--- src/rtl/mem_port_arbiter.sv ---
// Round-robin arbiter sharing one single-port memory between the fetch port (read-only)
// and the data port (read/write); one access in flight, one-cycle ack per completed access.
module mem_port_arbiter #(
    parameter int ADDR_W  = 5,
    parameter int DATA_W  = 8,
    parameter int MEM_LAT = 2
) (
    input  logic              clk,
    input  logic              rst,
    input  logic              i_req,
    input  logic [ADDR_W-1:0] i_addr,
    output logic              i_ack,
    output logic [DATA_W-1:0] i_rdata,
    input  logic              d_req,
    input  logic              d_we,
    input  logic [ADDR_W-1:0] d_addr,
    input  logic [DATA_W-1:0] d_wdata,
    output logic              d_ack,
    output logic [DATA_W-1:0] d_rdata,
    output logic [ADDR_W-1:0] mem_addr,
    output logic [DATA_W-1:0] mem_wdata,
    output logic              mem_re,
    output logic              mem_we,
    input  logic [DATA_W-1:0] mem_rdata,
    output logic              busy
);

    typedef enum logic [2:0] {IDLE, ISSUE, WAIT, CAPTURE, RESP} state_t;

    localparam logic [2:0] CNT_LOAD = 3'(MEM_LAT - 1);

    state_t            state, state_nx;
    logic              gnt_d, gnt_d_nx;       // 1: current access belongs to the data port
    logic              last_d, last_d_nx;     // 1: previous grant went to the data port
    logic              acc_we, acc_we_nx;
    logic [ADDR_W-1:0] acc_addr, acc_addr_nx;
    logic [DATA_W-1:0] acc_wdata, acc_wdata_nx;
    logic [2:0]        cnt, cnt_nx;
    logic              pick_d;

    always_ff @(posedge clk or posedge rst) begin
        if (rst) begin
            state     <= IDLE;
            gnt_d     <= 1'b0;
            last_d    <= 1'b0;
            acc_we    <= 1'b0;
            acc_addr  <= '0;
            acc_wdata <= '0;
            cnt       <= '0;
            i_rdata   <= '0;
            d_rdata   <= '0;
        end else begin
            state     <= state_nx;
            gnt_d     <= gnt_d_nx;
            last_d    <= last_d_nx;
            acc_we    <= acc_we_nx;
            acc_addr  <= acc_addr_nx;
            acc_wdata <= acc_wdata_nx;
            cnt       <= cnt_nx;
            if (state == CAPTURE) begin
                if (gnt_d)
                    d_rdata <= mem_rdata;
                else
                    i_rdata <= mem_rdata;
            end
        end
    end

    always_comb begin
        state_nx     = state;
        gnt_d_nx     = gnt_d;
        last_d_nx    = last_d;
        acc_we_nx    = acc_we;
        acc_addr_nx  = acc_addr;
        acc_wdata_nx = acc_wdata;
        cnt_nx       = cnt;
        // On a tie the port that did not win last time gets the memory
        pick_d       = d_req && (!i_req || !last_d);
        case (state)
            IDLE: begin
                if (i_req || d_req) begin
                    gnt_d_nx     = pick_d;
                    last_d_nx    = pick_d;
                    acc_we_nx    = pick_d && d_we;
                    acc_addr_nx  = pick_d ? d_addr : i_addr;
                    acc_wdata_nx = pick_d ? d_wdata : '0;
                    state_nx     = ISSUE;
                end
            end
            ISSUE: begin
                if (acc_we) begin
                    state_nx = RESP;
                end else if (MEM_LAT == 1) begin
                    state_nx = CAPTURE;
                end else begin
                    cnt_nx   = CNT_LOAD;
                    state_nx = WAIT;
                end
            end
            WAIT: begin
                if (cnt == 3'd1) begin
                    cnt_nx   = '0;
                    state_nx = CAPTURE;
                end else begin
                    cnt_nx = cnt - 3'd1;
                end
            end
            CAPTURE: state_nx = RESP;
            RESP:    state_nx = IDLE;
            default: state_nx = IDLE;
        endcase
    end

    assign mem_addr  = (state == ISSUE || state == WAIT || state == CAPTURE) ? acc_addr : '0;
    assign mem_wdata = (state == ISSUE && acc_we) ? acc_wdata : '0;
    assign mem_re    = (state == ISSUE) && !acc_we;
    assign mem_we    = (state == ISSUE) && acc_we;
    assign i_ack     = (state == RESP) && !gnt_d;
    assign d_ack     = (state == RESP) && gnt_d;
    assign busy      = (state != IDLE);

endmodule

--- config.mk ---
export PLATFORM = ihp-sg13g2
export DESIGN_NAME = mem_port_arbiter
export DESIGN_NICKNAME = d
export VERILOG_FILES = /design/src/rtl/mem_port_arbiter.sv
export SDC_FILE = /design/constraint.sdc
export NUM_CORES = 1
export LEC_CHECK = 0
export ABC_AREA = 1
export BUFFER_PORTS_ARGS = -buffer_cell sg13g2_buf_2
export CAP_MARGIN = 20
export CORE_MARGIN = 18
export CORE_UTILIZATION = 47
export CTS_BUF_LIST = sg13g2_buf_8
export CTS_CLUSTER_DIAMETER = 30
export DETAILED_ROUTE_END_ITERATION = 8
export GPL_TIMING_DRIVEN = 0
export PLACE_DENSITY = 0.76
export SYNTH_ARGS = -nofsm -noshare
export SYNTH_HDL_FRONTEND = slang
export SYNTH_SLANG_ARGS = --single-unit
--- constraint.sdc ---
create_clock -name clk -period 1.13 [get_ports clk]
set_clock_uncertainty 0.15 [all_clocks]
set_input_delay 0.1695 -clock clk [delete_from_list [all_inputs] [get_ports clk]]
set_output_delay 0.1695 -clock clk [all_outputs]
set_load 0.1 [all_outputs]
Yosys cells after proc, flatten, opt, wreduce, memory -nomap -nowiden
Cells that the tools add are included.
Cells by class
  mux-type cells: 11
  equality and inequality tests: 8
  $add $sub $neg: 1
  bitwise gates (word level): 1
  reduce and logical (&&, ||, !) cells: 21
Operator list (count)
  8-bit 2-to-1 mux: 2
  3-bit 2-to-1 mux: 5
  3-bit case mux with 4 select lines: 1
  5-bit 2-to-1 mux: 2
  2-bit AND reduction: 5
  3-bit by 1-bit equality test with 1-bit output (second input constant): 2
  3-bit by 2-bit equality test with 1-bit output (second input constant): 2
  1-bit logical AND: 6
  2-bit != test (second input constant): 3
  3-bit case mux with 2 select lines: 1
  1-bit logical OR: 4
  3-bit equality test (second input constant): 1
  1-bit zero test: 3
  3-bit zero test: 1
  3-bit nonzero test: 1
  3-bit by 1-bit subtractor with 3-bit output (second input constant): 1
  2-bit nonzero test: 1
  1-bit inverter: 1
Word-level totals
  register bits: 37
  bits of input ports: 31

Longest topological paths before layout
Gate-level depths: netlist of run 1.
  word-level depth: 4
  depth in mapped cells: 7

Worst setup path before layout of run 1
Ideal clock, no wire load.
  path type: reg-to-output
  start point: register state[1]
  end point: output port d_ack
  data required time: 0.811 ns
  path slack: -0.740 ns
  data arrival time: 1.550 ns
  path buffers: 1
  stages on the path, launching flop included: 3
  cells stage by stage: dfrbpq_1 buf_16 nor4_1
Between the ends
  cells in the longest elaborated chain, start to end: 2
RTL lines
  from (decl): line 32  | state_t state, state_nx;
  from (signal assigned): line 53  | state <= state_nx;
  3-bit equality test: line 119  | assign d_ack = (state == RESP) && gnt_d;
  1-bit logical AND: line 119
  to (decl): line 18  | output logic d_ack,
No other way between the ends.

Worst setup path after layout of run 1
  start point: register state[1]
  end point: output port mem_we
Between the ends
  cells in the longest elaborated chain, start to end: 2
RTL lines
  3-bit by 1-bit equality test with 1-bit output: line 117  | assign mem_we = (state == ISSUE) && acc_we;
  1-bit logical AND: line 117
  to (decl): line 23  | output logic mem_we,
No other way between the ends.

==> impl_results.md, run 1 <==
- Violations in the final reports: negative setup slack
- Global-route wire length before repair: 11.19 mm
- Congestion Overflow GR: 0
- Antenna diode count: 0
- Clock tree from TritonCTS: built
- Switching share of total power: 40.58%
- Clock buffer count from CTS: 9
- Total wire length: 7.455 mm
- Die width: 118.5 µm
- Iter 0 DRT Violations: 92
- Clock network latency to the later pin of the worst-skew pair: roughly 0.17 ns
- Time the worst path needs with I/O delays and setup: between 1 and 1.5 ns
- Count of nets left with antenna violations after detail routing: 0
- Number of well taps: 0
- Max-fanout violation count: 0
- Clk sinks: 37
- Fraction of final layout cells sized beyond drive strength 1: 40.13%
- Placed cell count: 280
- Sum of negative setup slack: -1.273 ns
- Part of the total power dissipated in combinational logic: between 40% and 50%
- # fillers: 286
- Via count of the first global-routing pass: ~1.7k
- Internal power component: 4.383 mW
- Final HPWL DP: 5.430 mm
- Max-slew headroom at the worst pin: 90.65%
- Filler-free cell count of the finished design: 314
- Area of the multi-input gates: 0.001194 mm²
- Total routing resource utilization after global routing: 7.188%
- Average cell area after synthesis: 15.77 µm²
- Startpoint class of the critical path: register
- First-pass DRT Iterations: 4
- Port-buffer cells: 64
- Total net switching power: 2.993 mW
- Reg power frac: 38.1%
- Post-synthesis sequential element count: 37
- Growth of design area from synthesis to finish: 49.26%
- Post-layout util: 73.32%
- Largest net degree at the start of global routing: 9
- Total nets after synthesis: 234
- Worst IR Drop VDD: 20.09 mV
- Power Dens Cells: 1544 mW/mm²
- Setup ws final: -0.07170 ns
- Remaining DRCs: 0
- F_max: 832.2 MHz
- Buffer depth of the longest clock path: 2
- Period utilisation layout: 106.3%
- Number of placement rows: 21
- Post-synthesis instance total: 203
- Die Area: 0.01405 mm²
- Initial antenna violation count: 0
- Effective utilization at floorplan: 49.12%
- Root Buffer: sg13g2_buf_8
- Required time worst endpoint: ~0.81 ns
- Run status: finished with violations
- Vertical die dimension: 118.5 µm
- Worst Hold Class: in -> reg
- Endpoint class of the critical path: output port
- Max Fanout on Critical Path: 8
- Total number of vias: ~1.7k
- Mean number of vias per cell: between 5 and 6
- Pleak: approximately 160 nW
- Final-report hold violation count: 0
- Worst Path Arrival: 0.88 ns
- Type of the setup path with the least slack: reg -> out
- Power share of the clock group: 13.2%
- Register area: 0.001820 mm²
- Design Power: 7.376 mW
- Number of unique standard cell types used by synthesis: 23
- Number of endpoints failing setup at the final stage: 26
- Cell area after technology mapping: 0.003201 mm²
- Final slew viol count: 0
- Register area share after synthesis: 56.63%
- Number of nets in the finished design: 340
- Routed length per placed instance: 23.74 µm
- Actual slew at the worst max-slew pin: 0.2344 ns
- Max Cap Violations: 0
- Global placer's final weighted congestion: 0.5064
- Number of H-tree levels: 3
- Clock transition at the registers of the reported paths: 0.03 ns
- Warnings, synthesis: 1
- Unrepaired setup endpoints after global routing: true
- Core footprint: around 0.0065 mm²
- Boundary Pins: 65
-- Yosys cell counts --
cell type / count / share of area [%]
sg13g2_nor2b_2: 1 / 0.40
sg13g2_inv_2: 2 / 0.45
sg13g2_nand3_1: 21 / 6.0
sg13g2_a21oi_1: 1 / 0.28
sg13g2_nor3_2: 1 / 0.51
sg13g2_nor3_1: 2 / 0.57
sg13g2_buf_4: 2 / 0.91
sg13g2_a21o_1: 1 / 0.40
sg13g2_nand2b_1: 1 / 0.28
sg13g2_buf_2: 2 / 0.57
sg13g2_o21ai_1: 28 / 7.9
sg13g2_nor4_1: 2 / 0.68
sg13g2_nor2_1: 13 / 2.9
sg13g2_buf_1: 1 / 0.23
sg13g2_nor2b_1: 5 / 1.4
sg13g2_buf_8: 1 / 0.74
sg13g2_nand3b_1: 1 / 0.40
sg13g2_dfrbpq_1: 37 / 57
sg13g2_nand2_1: 51 / 12
sg13g2_inv_1: 25 / 4.3
sg13g2_buf_16: 1 / 1.4
sg13g2_xor2_1: 1 / 0.45
sg13g2_nand2_2: 3 / 1.0
-- kinds of logic (layout without fill, tap and decap cells) --
group	Yosys count	after routing	synth area share (%)
XOR/XNOR	1	1	0.4535
flip-flops	37	37	56.63
AND/OR/NAND/NOR	101	101	25.74
AO/OA/AOI/OAI	30	30	8.617
buffers and inverters	34	145	8.560
-- metrics by stage --
step	hold slack (ns)	setup WS, ns	area, µm²
finish	0.02223	-0.07170	4777
detailed placement	0.1315	-0.3927	3964
global route	0.02007	-0.1379	4777
CTS	0.02201	-0.08946	4592
floorplan	0.1207	-0.5734	3290
global placement	0.1271	-0.09305	3870
-- worst max-delay path, cell delays in order, from the launching register on --
cell,delay (ns)
sg13g2_dfrbpq_2,0.19
sg13g2_nor2_2,0.06
sg13g2_nand3_1,0.08
sg13g2_buf_4,0.10
sg13g2_buf_16,0.08
sg13g2_buf_4,0.08
sg13g2_inv_8,0.03
sg13g2_buf_16,0.08
-- layout make-up --
class | instances | share of cell area (%)
Buffer | 6 | 1.785
Clock buffer | 9 | 4.444
Clock inverter | 7 | 0.7976
Inverter | 27 | 3.608
Multi-Input combinational cell | 132 | 24.99
Sequential cell | 37 | 38.09
Timing Repair Buffer | 96 | 26.28
-- cell usage in the layout, fill, tap and decap left out, drive strengths merged --
master	n
nand3b	1
inv	34
o21ai	28
nand3	21
xor2	1
nand2b	1
a21o	1
nor2	13
buf	111
dfrbpq	37
a21oi	1
nor2b	6
nand2	54
nor3	3
nor4	2
-- worst paths after layout --
| path | from | endpoint | slack (ns) | depth (start not counted) |
|---|---|---|---|---|
| min in group asynchronous | rst | state[1] | 0.22 | 3 |
| hold reg to reg | d_rdata[3] | d_rdata[3] | 0.14 | 2 |
| max in group asynchronous | rst | acc_wdata[4] | 0.14 | 5 |
| hold / removal | d_wdata[2] | acc_wdata[2] | 0.02 | 3 |
| setup / recovery | state[1] | mem_we | -0.07 | 7 |
| setup reg to reg | state[2] | acc_wdata[4] | -0.06 | 8 |
-- per-layer routing --
metal	routed length [µm]	GRT usage, %	part of all wire (%)	up-vias
Metal5	0	0	0	-
Metal4	210	0.1360	2.8	0
Metal3	2914	10.40	39	43
Metal2	4330	19.38	58	752
Metal1	-	-	-	888
-- state kept, by name, summed over array words and instances (netlist names) --
signal	count
state	3
last_d	1
cnt	3
d_rdata	8
acc_we	1
i_rdata	8
acc_addr	5
acc_wdata	8
-- power groups by stage --
stage / clock [mW] / combinational [mW] / sequential [mW]
after CTS: 0.978 / 3.35 / 2.80
after detailed placement: 0 / 3.01 / 2.83
final: 0.971 / 3.59 / 2.81
after floorplan: 0 / 1.43 / 3.72
after global placement: 0 / 2.92 / 2.81
after global routing: 1.04 / 3.77 / 2.85
-- what timing repair did --
| action | in CTS | in global routing |
|---|---|---|
| endpoints found under the setup margin | 48 | 59 |
| gates resized for setup | 49 | 20 |
| pin swaps | 8 | 8 |
| gates cloned | 0 | 0 |
| setup buffers | 12 | 7 |
| hold buffers | 0 | 0 |
(Power assumes the default switching activity.)
==> run 2: changes to the inputs <==
--- a/config.mk
+++ b/config.mk
@@ -5,7 +5,6 @@
 export SDC_FILE = /design/constraint.sdc
 export NUM_CORES = 1
 export LEC_CHECK = 0
-export ABC_AREA = 1
 export BUFFER_PORTS_ARGS = -buffer_cell sg13g2_buf_2
 export CAP_MARGIN = 20
 export CORE_MARGIN = 18
==> run 2 against run 1 <==
The flow still finishes with violations (negative setup slack). Non-clock buffer count is 7 lower. Utilization hardly changed. Global-route usage is 0.062 points higher.
==> impl_results.md, run 2 <==
- Worst IR Drop VDD: 21.55 mV (was 20.09 mV)
- Routed length per placed instance: 26.24 µm (was 23.74 µm)
- Leading register cell type out of synthesis: sg13g2_dfrbpq_1 (unchanged)
- Power Dens Cells: 1683 mW/mm² (was 1544 mW/mm²)
- Remaining DRCs: 0 (unchanged)
- F_max: 775.1 MHz (was 832.2 MHz)
- Max-fanout violation count: 0 (unchanged)
- Violations in the final reports: negative setup slack (unchanged)
- Worst Path Arrival: 0.97 ns (was 0.88 ns)
- Clk sinks: 37 (unchanged)
- Sum of negative setup slack: -3.340 ns (was -1.273 ns)
- Count of nets left with antenna violations after detail routing: 0 (unchanged)
- Most numerous cell in the Yosys netlist: sg13g2_dfrbpq_1 (was sg13g2_nand2_1)
- # fillers: 269 (was 286)
- Number of placement rows: 21 (unchanged)
- Final slew viol count: 0 (unchanged)
- Period utilisation layout: 114.2% (was 106.3%)
- Clock buffer count from CTS: 9 (unchanged)
- Mean number of vias per cell: 5.357 (was 5.360)
- Post-synthesis instance total: 154 (was 203)
- Time the worst path needs with I/O delays and setup: 1.290 ns (was 1.202 ns)
- Max-slew headroom at the worst pin: 90.54% (was 90.65%)
- Max Fanout on Critical Path: 8 (unchanged)
- Iter 0 DRT Violations: 112 (was 92)
- Post-synthesis sequential element count: 37 (unchanged)
- Buffer depth of the longest clock path: 2 (unchanged)
- Number of nets in the finished design: 284 (was 340)
- Global placer's final weighted congestion: 0.5351 (was 0.5064)
- Fraction of final layout cells sized beyond drive strength 1: 46.90% (was 40.13%)
- Post-layout util: 73.33% (was 73.32%)
- Die width: 117.2 µm (was 118.5 µm)
- Placed cell count: 229 (was 280)
- Warnings, synthesis: 1 (unchanged)
- Total routing resource utilization after global routing: 7.250% (was 7.188%)
- Pleak: 159.0 nW (was 157.0 nW)
- Number of well taps: 0 (unchanged)
- Type of the setup path with the least slack: reg -> out (unchanged)
- Congestion Overflow GR: 0 (unchanged)
- Worst Hold Class: in -> reg (unchanged)
- Dominant cells by area after synthesis: sg13g2_dfrbpq_1 59%, sg13g2_mux2_1 9.4%, sg13g2_inv_1 4.2%, sg13g2_a22oi_1 3.2%, sg13g2_and2_1 2.9% (was sg13g2_dfrbpq_1 57%, sg13g2_nand2_1 12%, sg13g2_o21ai_1 7.9%, sg13g2_nand3_1 6.0%, sg13g2_inv_1 4.3%)
- Boundary Pins: 65 (unchanged)
- Max Cap Violations: 0 (unchanged)
- Startpoint class of the critical path: register (unchanged)
- Number of hold buffers added after cts: 0 (unchanged)
- Filler-free cell count of the finished design: 258 (was 314)
- Cell area after technology mapping: 0.003095 mm² (was 0.003201 mm²)
- Largest net degree at the start of global routing: 9 (unchanged)
- Setup ws final: -0.1601 ns (was -0.07170 ns)
- Growth of design area from synthesis to finish: 51.64% (was 49.26%)
- Die Area: 0.01373 mm² (was 0.01405 mm²)
- Average cell area after synthesis: 20.10 µm² (was 15.77 µm²)
- Commonest cells post-synth: 37 x sg13g2_dfrbpq_1, 24 x sg13g2_inv_1, 16 x sg13g2_mux2_1, 11 x sg13g2_nor2_1, 10 x sg13g2_and2_1 (was 51 x sg13g2_nand2_1, 37 x sg13g2_dfrbpq_1, 28 x sg13g2_o21ai_1, 25 x sg13g2_inv_1, 21 x sg13g2_nand3_1)
- Number of H-tree levels: 3 (unchanged)
- Vertical die dimension: 117.2 µm (was 118.5 µm)
- Actual slew at the worst max-slew pin: 0.2371 ns (was 0.2344 ns)
- Share of Yosys cell area claimed by the top area cell type: 58.56% (was 56.63%)
- Final HPWL DP: 4.873 mm (was 5.430 mm)
- Global-route wire length before repair: 10.61 mm (was 11.19 mm)
- Number of unique standard cell types used by synthesis: 27 (was 23)
- Effective utilization at floorplan: 48.36% (was 49.12%)
- First-pass DRT Iterations: 4 (unchanged)
- Clock tree from TritonCTS: built (unchanged)
- Core footprint: 0.006401 mm² (was 0.006516 mm²)
- Register area share after synthesis: 58.56% (was 56.63%)
- Clock transition at the registers of the reported paths: 0.03 ns (about the same)
- Antenna diode count: 0 (unchanged)
- Root Buffer: sg13g2_buf_8 (unchanged)
- Clock network latency to the later pin of the worst-skew pair: 0.17 ns (about the same)
- Worst hold margin: 0.02586 ns (was 0.02223 ns)
- Total number of vias: 1382 (was 1683)
- Via count of the first global-routing pass: 1525 (was 1729)
- Total wire length: 6.770 mm (was 7.455 mm)
- Leading cell type in the layout, fill and taps excluded: sg13g2_buf_2 (unchanged)
- Unrepaired setup endpoints after global routing: true (unchanged)
- Registers with the most flip-flops: acc_wdata (8), d_rdata (8), i_rdata (8) (unchanged)
- Port-buffer cells: 64 (unchanged)
- Number of endpoints failing setup at the final stage: 49 (was 26)
- Total nets after synthesis: 185 (was 234)
- Initial antenna violation count: 0 (unchanged)
- Endpoint class of the critical path: output port (unchanged)
- Required time worst endpoint: 0.81 ns (about the same)
- Most frequent cells in the layout: 51 x sg13g2_buf_2, 34 x sg13g2_dfrbpq_1, 30 x sg13g2_buf_8, 27 x sg13g2_inv_1, 16 x sg13g2_mux2_1 (was 54 x sg13g2_buf_2, 50 x sg13g2_nand2_1, 33 x sg13g2_dfrbpq_1, 32 x sg13g2_buf_8, 30 x sg13g2_inv_1)
- Run status: finished with violations (unchanged)
- Final-report hold violation count: 0 (unchanged)
- Area leader, netlist: sg13g2_dfrbpq_1 (unchanged)
[run 2: cell count changes in the layout (fill, tap and decap cells not counted), moves of 7 or more]
cell            before  now
sg13g2_a22oi_1       0    9
sg13g2_and2_2        0    8
sg13g2_mux2_1        0   16
sg13g2_nand2_1      50    6
sg13g2_nand3_1      21    3
sg13g2_nor2_1        3   10
sg13g2_nor2_2       10    2
sg13g2_o21ai_1      28    3
[run 2: stage by stage]
step / power, mW / instance area [µm²] / setup WS, ns
floorplan: 5.546 / 3192 / -0.1351
global placement: 6.137 / 3772 / -0.1307
detailed placement: 6.216 / 3852 / -0.5036
CTS: 7.853 / 4647 / -0.1731
global route: 8.200 / 4694 / -0.2032
finish: 7.898 / 4694 / -0.1601
[run 2: path summary, 6_finish.rpt]
path                                start      endpoint  slack [ns]  cells past startpoint
worst min register to register     cnt[2]        cnt[2]        0.16                      2
min in group asynchronous             rst      state[2]        0.18                      3
max in group asynchronous             rst  acc_wdata[0]        0.14                      5
worst max-delay path             state[2]  mem_wdata[5]       -0.16                      6
worst min-delay path            d_addr[2]   acc_addr[2]        0.03                      3
worst max register to register   state[2]  acc_wdata[2]       -0.11                      8
[run 2: worst max-delay path, cell delays in order (launching register included)]
cell and delay (ns):
sg13g2_dfrbpq_2 0.20, sg13g2_buf_16 0.08, sg13g2_nor2b_2 0.05, sg13g2_and3_2 0.16, sg13g2_buf_8 0.09, sg13g2_and2_2 0.11
sg13g2_buf_8 0.11
[run 2: routing by layer]
metal | track usage [%] | wire length (µm) | vias up
Metal1 | - | - | 747
Metal2 | 18.35 | 3600 | 615
Metal3 | 11.53 | 3087 | 20
Metal4 | 0 | 82 | 0
Metal5 | 0 | 0 | -
[run 2: kinds of logic after synthesis]
logic type      count (synthesis)  synth area share (%)
compound gates                 21                 7.786
flops                          37                 58.56
buf+inv                        31                 9.673
xor+xnor                        1                0.4690
simple gates                   48                 14.13
mux                            16                 9.380
[run 2: layout make-up]
| type | count | area, µm² | area share, % |
|---|---|---|---|
| flip-flops and latches | 37 | 1818 | 38.73 |
| repair buffers | 91 | 1323 | 28.18 |
| multi-input cells | 86 | 1052 | 22.42 |
| clock buffers | 9 | 212.3 | 4.523 |
| inverters | 24 | 152.4 | 3.247 |
| plain buffers | 4 | 97.98 | 2.087 |
| clock inverters | 7 | 38.10 | 0.8118 |
[run 2: repair_timing]
item	in CTS	in global routing
setup buffers	15	2
resized for setup	67	4
endpoints found under the setup margin	50	57
pin swaps	11	6
[run 2: power breakdown]
part / switching [mW] / internal (mW)
clock: 0.364 / 0.603
combinational: 2.51 / 1.52
sequential: 0.233 / 2.67
==> run 3: changes to the inputs <==
--- a/config.mk
+++ b/config.mk
@@ -12,7 +12,6 @@
 export CTS_BUF_LIST = sg13g2_buf_8
 export CTS_CLUSTER_DIAMETER = 30
 export DETAILED_ROUTE_END_ITERATION = 8
-export GPL_TIMING_DRIVEN = 0
 export PLACE_DENSITY = 0.76
 export SYNTH_ARGS = -nofsm -noshare
 export SYNTH_HDL_FRONTEND = slang
==> constraint.sdc (replaced) <==
create_clock -name clk -period 1.1 [get_ports clk]
set_clock_uncertainty 0.15 [all_clocks]
set_input_delay 0.165 -clock clk [delete_from_list [all_inputs] [get_ports clk]]
set_output_delay 0.165 -clock clk [all_outputs]
set_load 0.1 [all_outputs]
==> run 3 against run 2 <==
The run still ends with negative setup slack unresolved. Die area stayed put. Final cell count is 0.39% lower. Routed wire length is 0.28% lower. Count of clock-buffer cells in the layout stayed put. Critical path depth is 1 lower. Flip-flop and latch count stayed put. Total power is 5.9% higher. Sequential power is 3% higher. Setup slack better by 0.0091 ns. Utilization is 3.5 points higher.
==> impl_results.md, run 3 (same netlist as run 2, synthesis figures left out) <==
- Run status: finished with violations (unchanged)
- Violations in the final reports: negative setup slack (unchanged)
- Leading cell type in the layout, fill and taps excluded: sg13g2_buf_2 (unchanged)
- Sum of negative setup slack: -1.916 ns (was -3.340 ns)
- Area of the multi-input gates: 0.001074 mm² (was 0.001052 mm²)
- Number of well taps: 0 (unchanged)
- Clock transition at the registers of the reported paths: 0.03 ns (about the same)
- Routed length on Metal2: 3.681 mm (was 3.600 mm)
- Initial antenna violation count: 0 (unchanged)
- Placed cell area: 0.004460 mm² (was 0.003852 mm²)
- Actual slew at the worst max-slew pin: 0.2277 ns (was 0.2371 ns)
- First-pass DRT Iterations: 4 (unchanged)
- Effective utilization at floorplan: 48.36% (unchanged)
- Max Fanout on Critical Path: 8 (unchanged)
- Max-slew headroom at the worst pin: 90.92% (was 90.54%)
- Final HPWL DP: 5.040 mm (was 4.873 mm)
- Remaining DRCs: 0 (unchanged)
- Worst slack after detailed placement: -0.003738 ns (was -0.5036 ns)
- Registers with the most flip-flops: acc_wdata (8), d_rdata (8), i_rdata (8) (unchanged)
- Pleak: 157.1 nW (was 159.0 nW)
- Worst Hold Class: in -> reg (unchanged)
- Worst IR Drop VDD: 14.49 mV (was 21.55 mV)
- Port-buffer cells: 64 (unchanged)
- Clock tree from TritonCTS: built (unchanged)
- Via count of the first global-routing pass: 1474 (was 1525)
- Congestion Overflow GR: 0 (unchanged)
- Root Buffer: sg13g2_buf_8 (unchanged)
- Number of H-tree levels: 3 (unchanged)
- Clock buffer count from CTS: 9 (unchanged)
- Number of placement rows: 21 (unchanged)
- Count of nets left with antenna violations after detail routing: 0 (unchanged)
- Endpoint class of the critical path: output port (unchanged)
- Worst Path Arrival: 0.94 ns (was 0.97 ns)
- Required time worst endpoint: 0.78 ns (was 0.81 ns)
- Startpoint class of the critical path: register (unchanged)
- Final slew viol count: 0 (unchanged)
- Die width: 117.2 µm (unchanged)
- CP max stage delay: 0.20 ns (about the same)
- Type of the setup path with the least slack: reg -> out (unchanged)
- Max Cap Violations: 0 (unchanged)
- Most frequent cells in the layout: 50 x sg13g2_buf_2, 34 x sg13g2_dfrbpq_1, 27 x sg13g2_inv_1, 18 x sg13g2_buf_8, 18 x sg13g2_buf_16 (was 51 x sg13g2_buf_2, 34 x sg13g2_dfrbpq_1, 30 x sg13g2_buf_8, 27 x sg13g2_inv_1, 16 x sg13g2_mux2_1)
- Post-layout util: 76.84% (was 73.33%)
- Antenna diode count: 0 (unchanged)
- Worst hold margin: 0.01758 ns (was 0.02586 ns)
- Largest net degree at the start of global routing: 9 (unchanged)
- Buffer depth of the longest clock path: 2 (unchanged)
- Total number of vias: 1416 (was 1382)
- Global-route wire length before repair: 10.08 mm (was 10.61 mm)
- Number of nets in the finished design: 283 (was 284)
- Core footprint: 0.006401 mm² (unchanged)
- Unrepaired setup endpoints after global routing: true (unchanged)
- Total wire length: 6.751 mm (was 6.770 mm)
- Register area: 0.001818 mm² (unchanged)
- Period utilisation layout: 113.7%
- Setup ws final: -0.1510 ns (was -0.1601 ns)
- Final-report hold violation count: 0 (unchanged)
- Worst path cell trace: nor2b_2 -> and3_2 -> buf_8 -> and2_2 -> buf_16 (was buf_16 -> nor2b_2 -> and3_2 -> buf_8 -> and2_2 -> buf_8)
- Metal4 layer wire length in the routed design: 80 µm (was 82 µm)
- Power Dens Cells: 1700 mW/mm² (was 1683 mW/mm²)
- Mean number of vias per cell: 5.510 (was 5.357)
- # fillers: 233 (was 269)
- Final Cell Area: 0.004919 mm² (was 0.004694 mm²)
- Delay-heaviest family, CP: simple AND/OR/NAND/NOR gates (unchanged)
- F_max: 799.3 MHz
- Critical path's slowest cell: sg13g2_dfrbpq_2 (unchanged)
- Time the worst path needs with I/O delays and setup: 1.251 ns
- Boundary Pins: 65 (unchanged)
- Total routing resource utilization after global routing: 6.779% (was 7.250%)
- Iter 0 DRT Violations: 110 (was 112)
- Max-fanout violation count: 0 (unchanged)
- Global placer's final weighted congestion: 0.5515 (was 0.5351)
- Metal3 wirelength from detailed routing: 2.990 mm (was 3.087 mm)
- Die Area: 0.01373 mm² (unchanged)
- Fraction of final layout cells sized beyond drive strength 1: 48.64% (was 46.90%)
- Count of buffering cells on the critical path with inverters included: 2 (was 3)
- Growth of design area from synthesis to finish: 58.91% (was 51.64%)
- Clock network latency to the later pin of the worst-skew pair: 0.17 ns (about the same)
- Number of endpoints failing setup at the final stage: 33 (was 49)
- Number of hold buffers added after cts: 0 (unchanged)
- Routed length per placed instance: 26.27 µm (was 26.24 µm)
- Vertical die dimension: 117.2 µm (unchanged)
- Clk sinks: 37 (unchanged)
==> run 3: repair_timing <==
action,4_1_cts,5_1_grt
setup buffers,3,7
gates resized for setup,6,23
pin swaps,4,7
endpoints found under the setup margin,18,49
==> run 3: power by group <==
part           total (mW)  internal [mW]  switching, mW
clock network       0.997          0.619          0.378
registers            2.99           2.74          0.248
logic                4.38           1.76           2.62
total                8.36           5.12           3.24
==> run 3: final timing paths <==
check	slack, ns	cells after the start	end	from
worst min-delay path	0.02	3	acc_addr[3]	i_addr[3]
max in group asynchronous	0.42	3	i_rdata[1]	rst
worst min register to register	0.16	2	cnt[1]	cnt[1]
min in group asynchronous	0.11	2	d_rdata[3]	rst
worst max-delay path	-0.15	5	mem_wdata[1]	state[0]
worst max register to register	-0.04	6	d_rdata[0]	state[0]
==> run 3: worst min-delay path, cell delays in order <==
cell             delay, ns
sg13g2_buf_2          0.06
sg13g2_nor2_2         0.05
sg13g2_a221oi_1       0.03
==> run 3: per-stage QoR <==
stage          power (mW)  cells
2_1_floorplan       5.698    154
3_3_place_gp        7.013    232
3_5_place_dp        7.068    232
4_1_cts             8.144    251
5_1_grt             8.662    257
6_report            8.364    257
==> run 3: area by class of cell <==
type | instances | area share (%)
Inverter | 24 | 3.025
Multi-Input combinational cell | 86 | 21.84
Timing Repair Buffer | 94 | 33.09
Clock buffer | 9 | 4.316
Sequential cell | 37 | 36.96
Clock inverter | 7 | 0.7746
==> run 3: metal layers <==
| metal | up-vias | track usage, % | share of wire (%) |
|---|---|---|---|
| Metal1 | 751 | - | - |
| Metal5 | - | 0 | 0 |
| Metal4 | 0 | 0 | 1.2 |
| Metal3 | 19 | 11.11 | 44 |
| Metal2 | 646 | 16.71 | 55 |
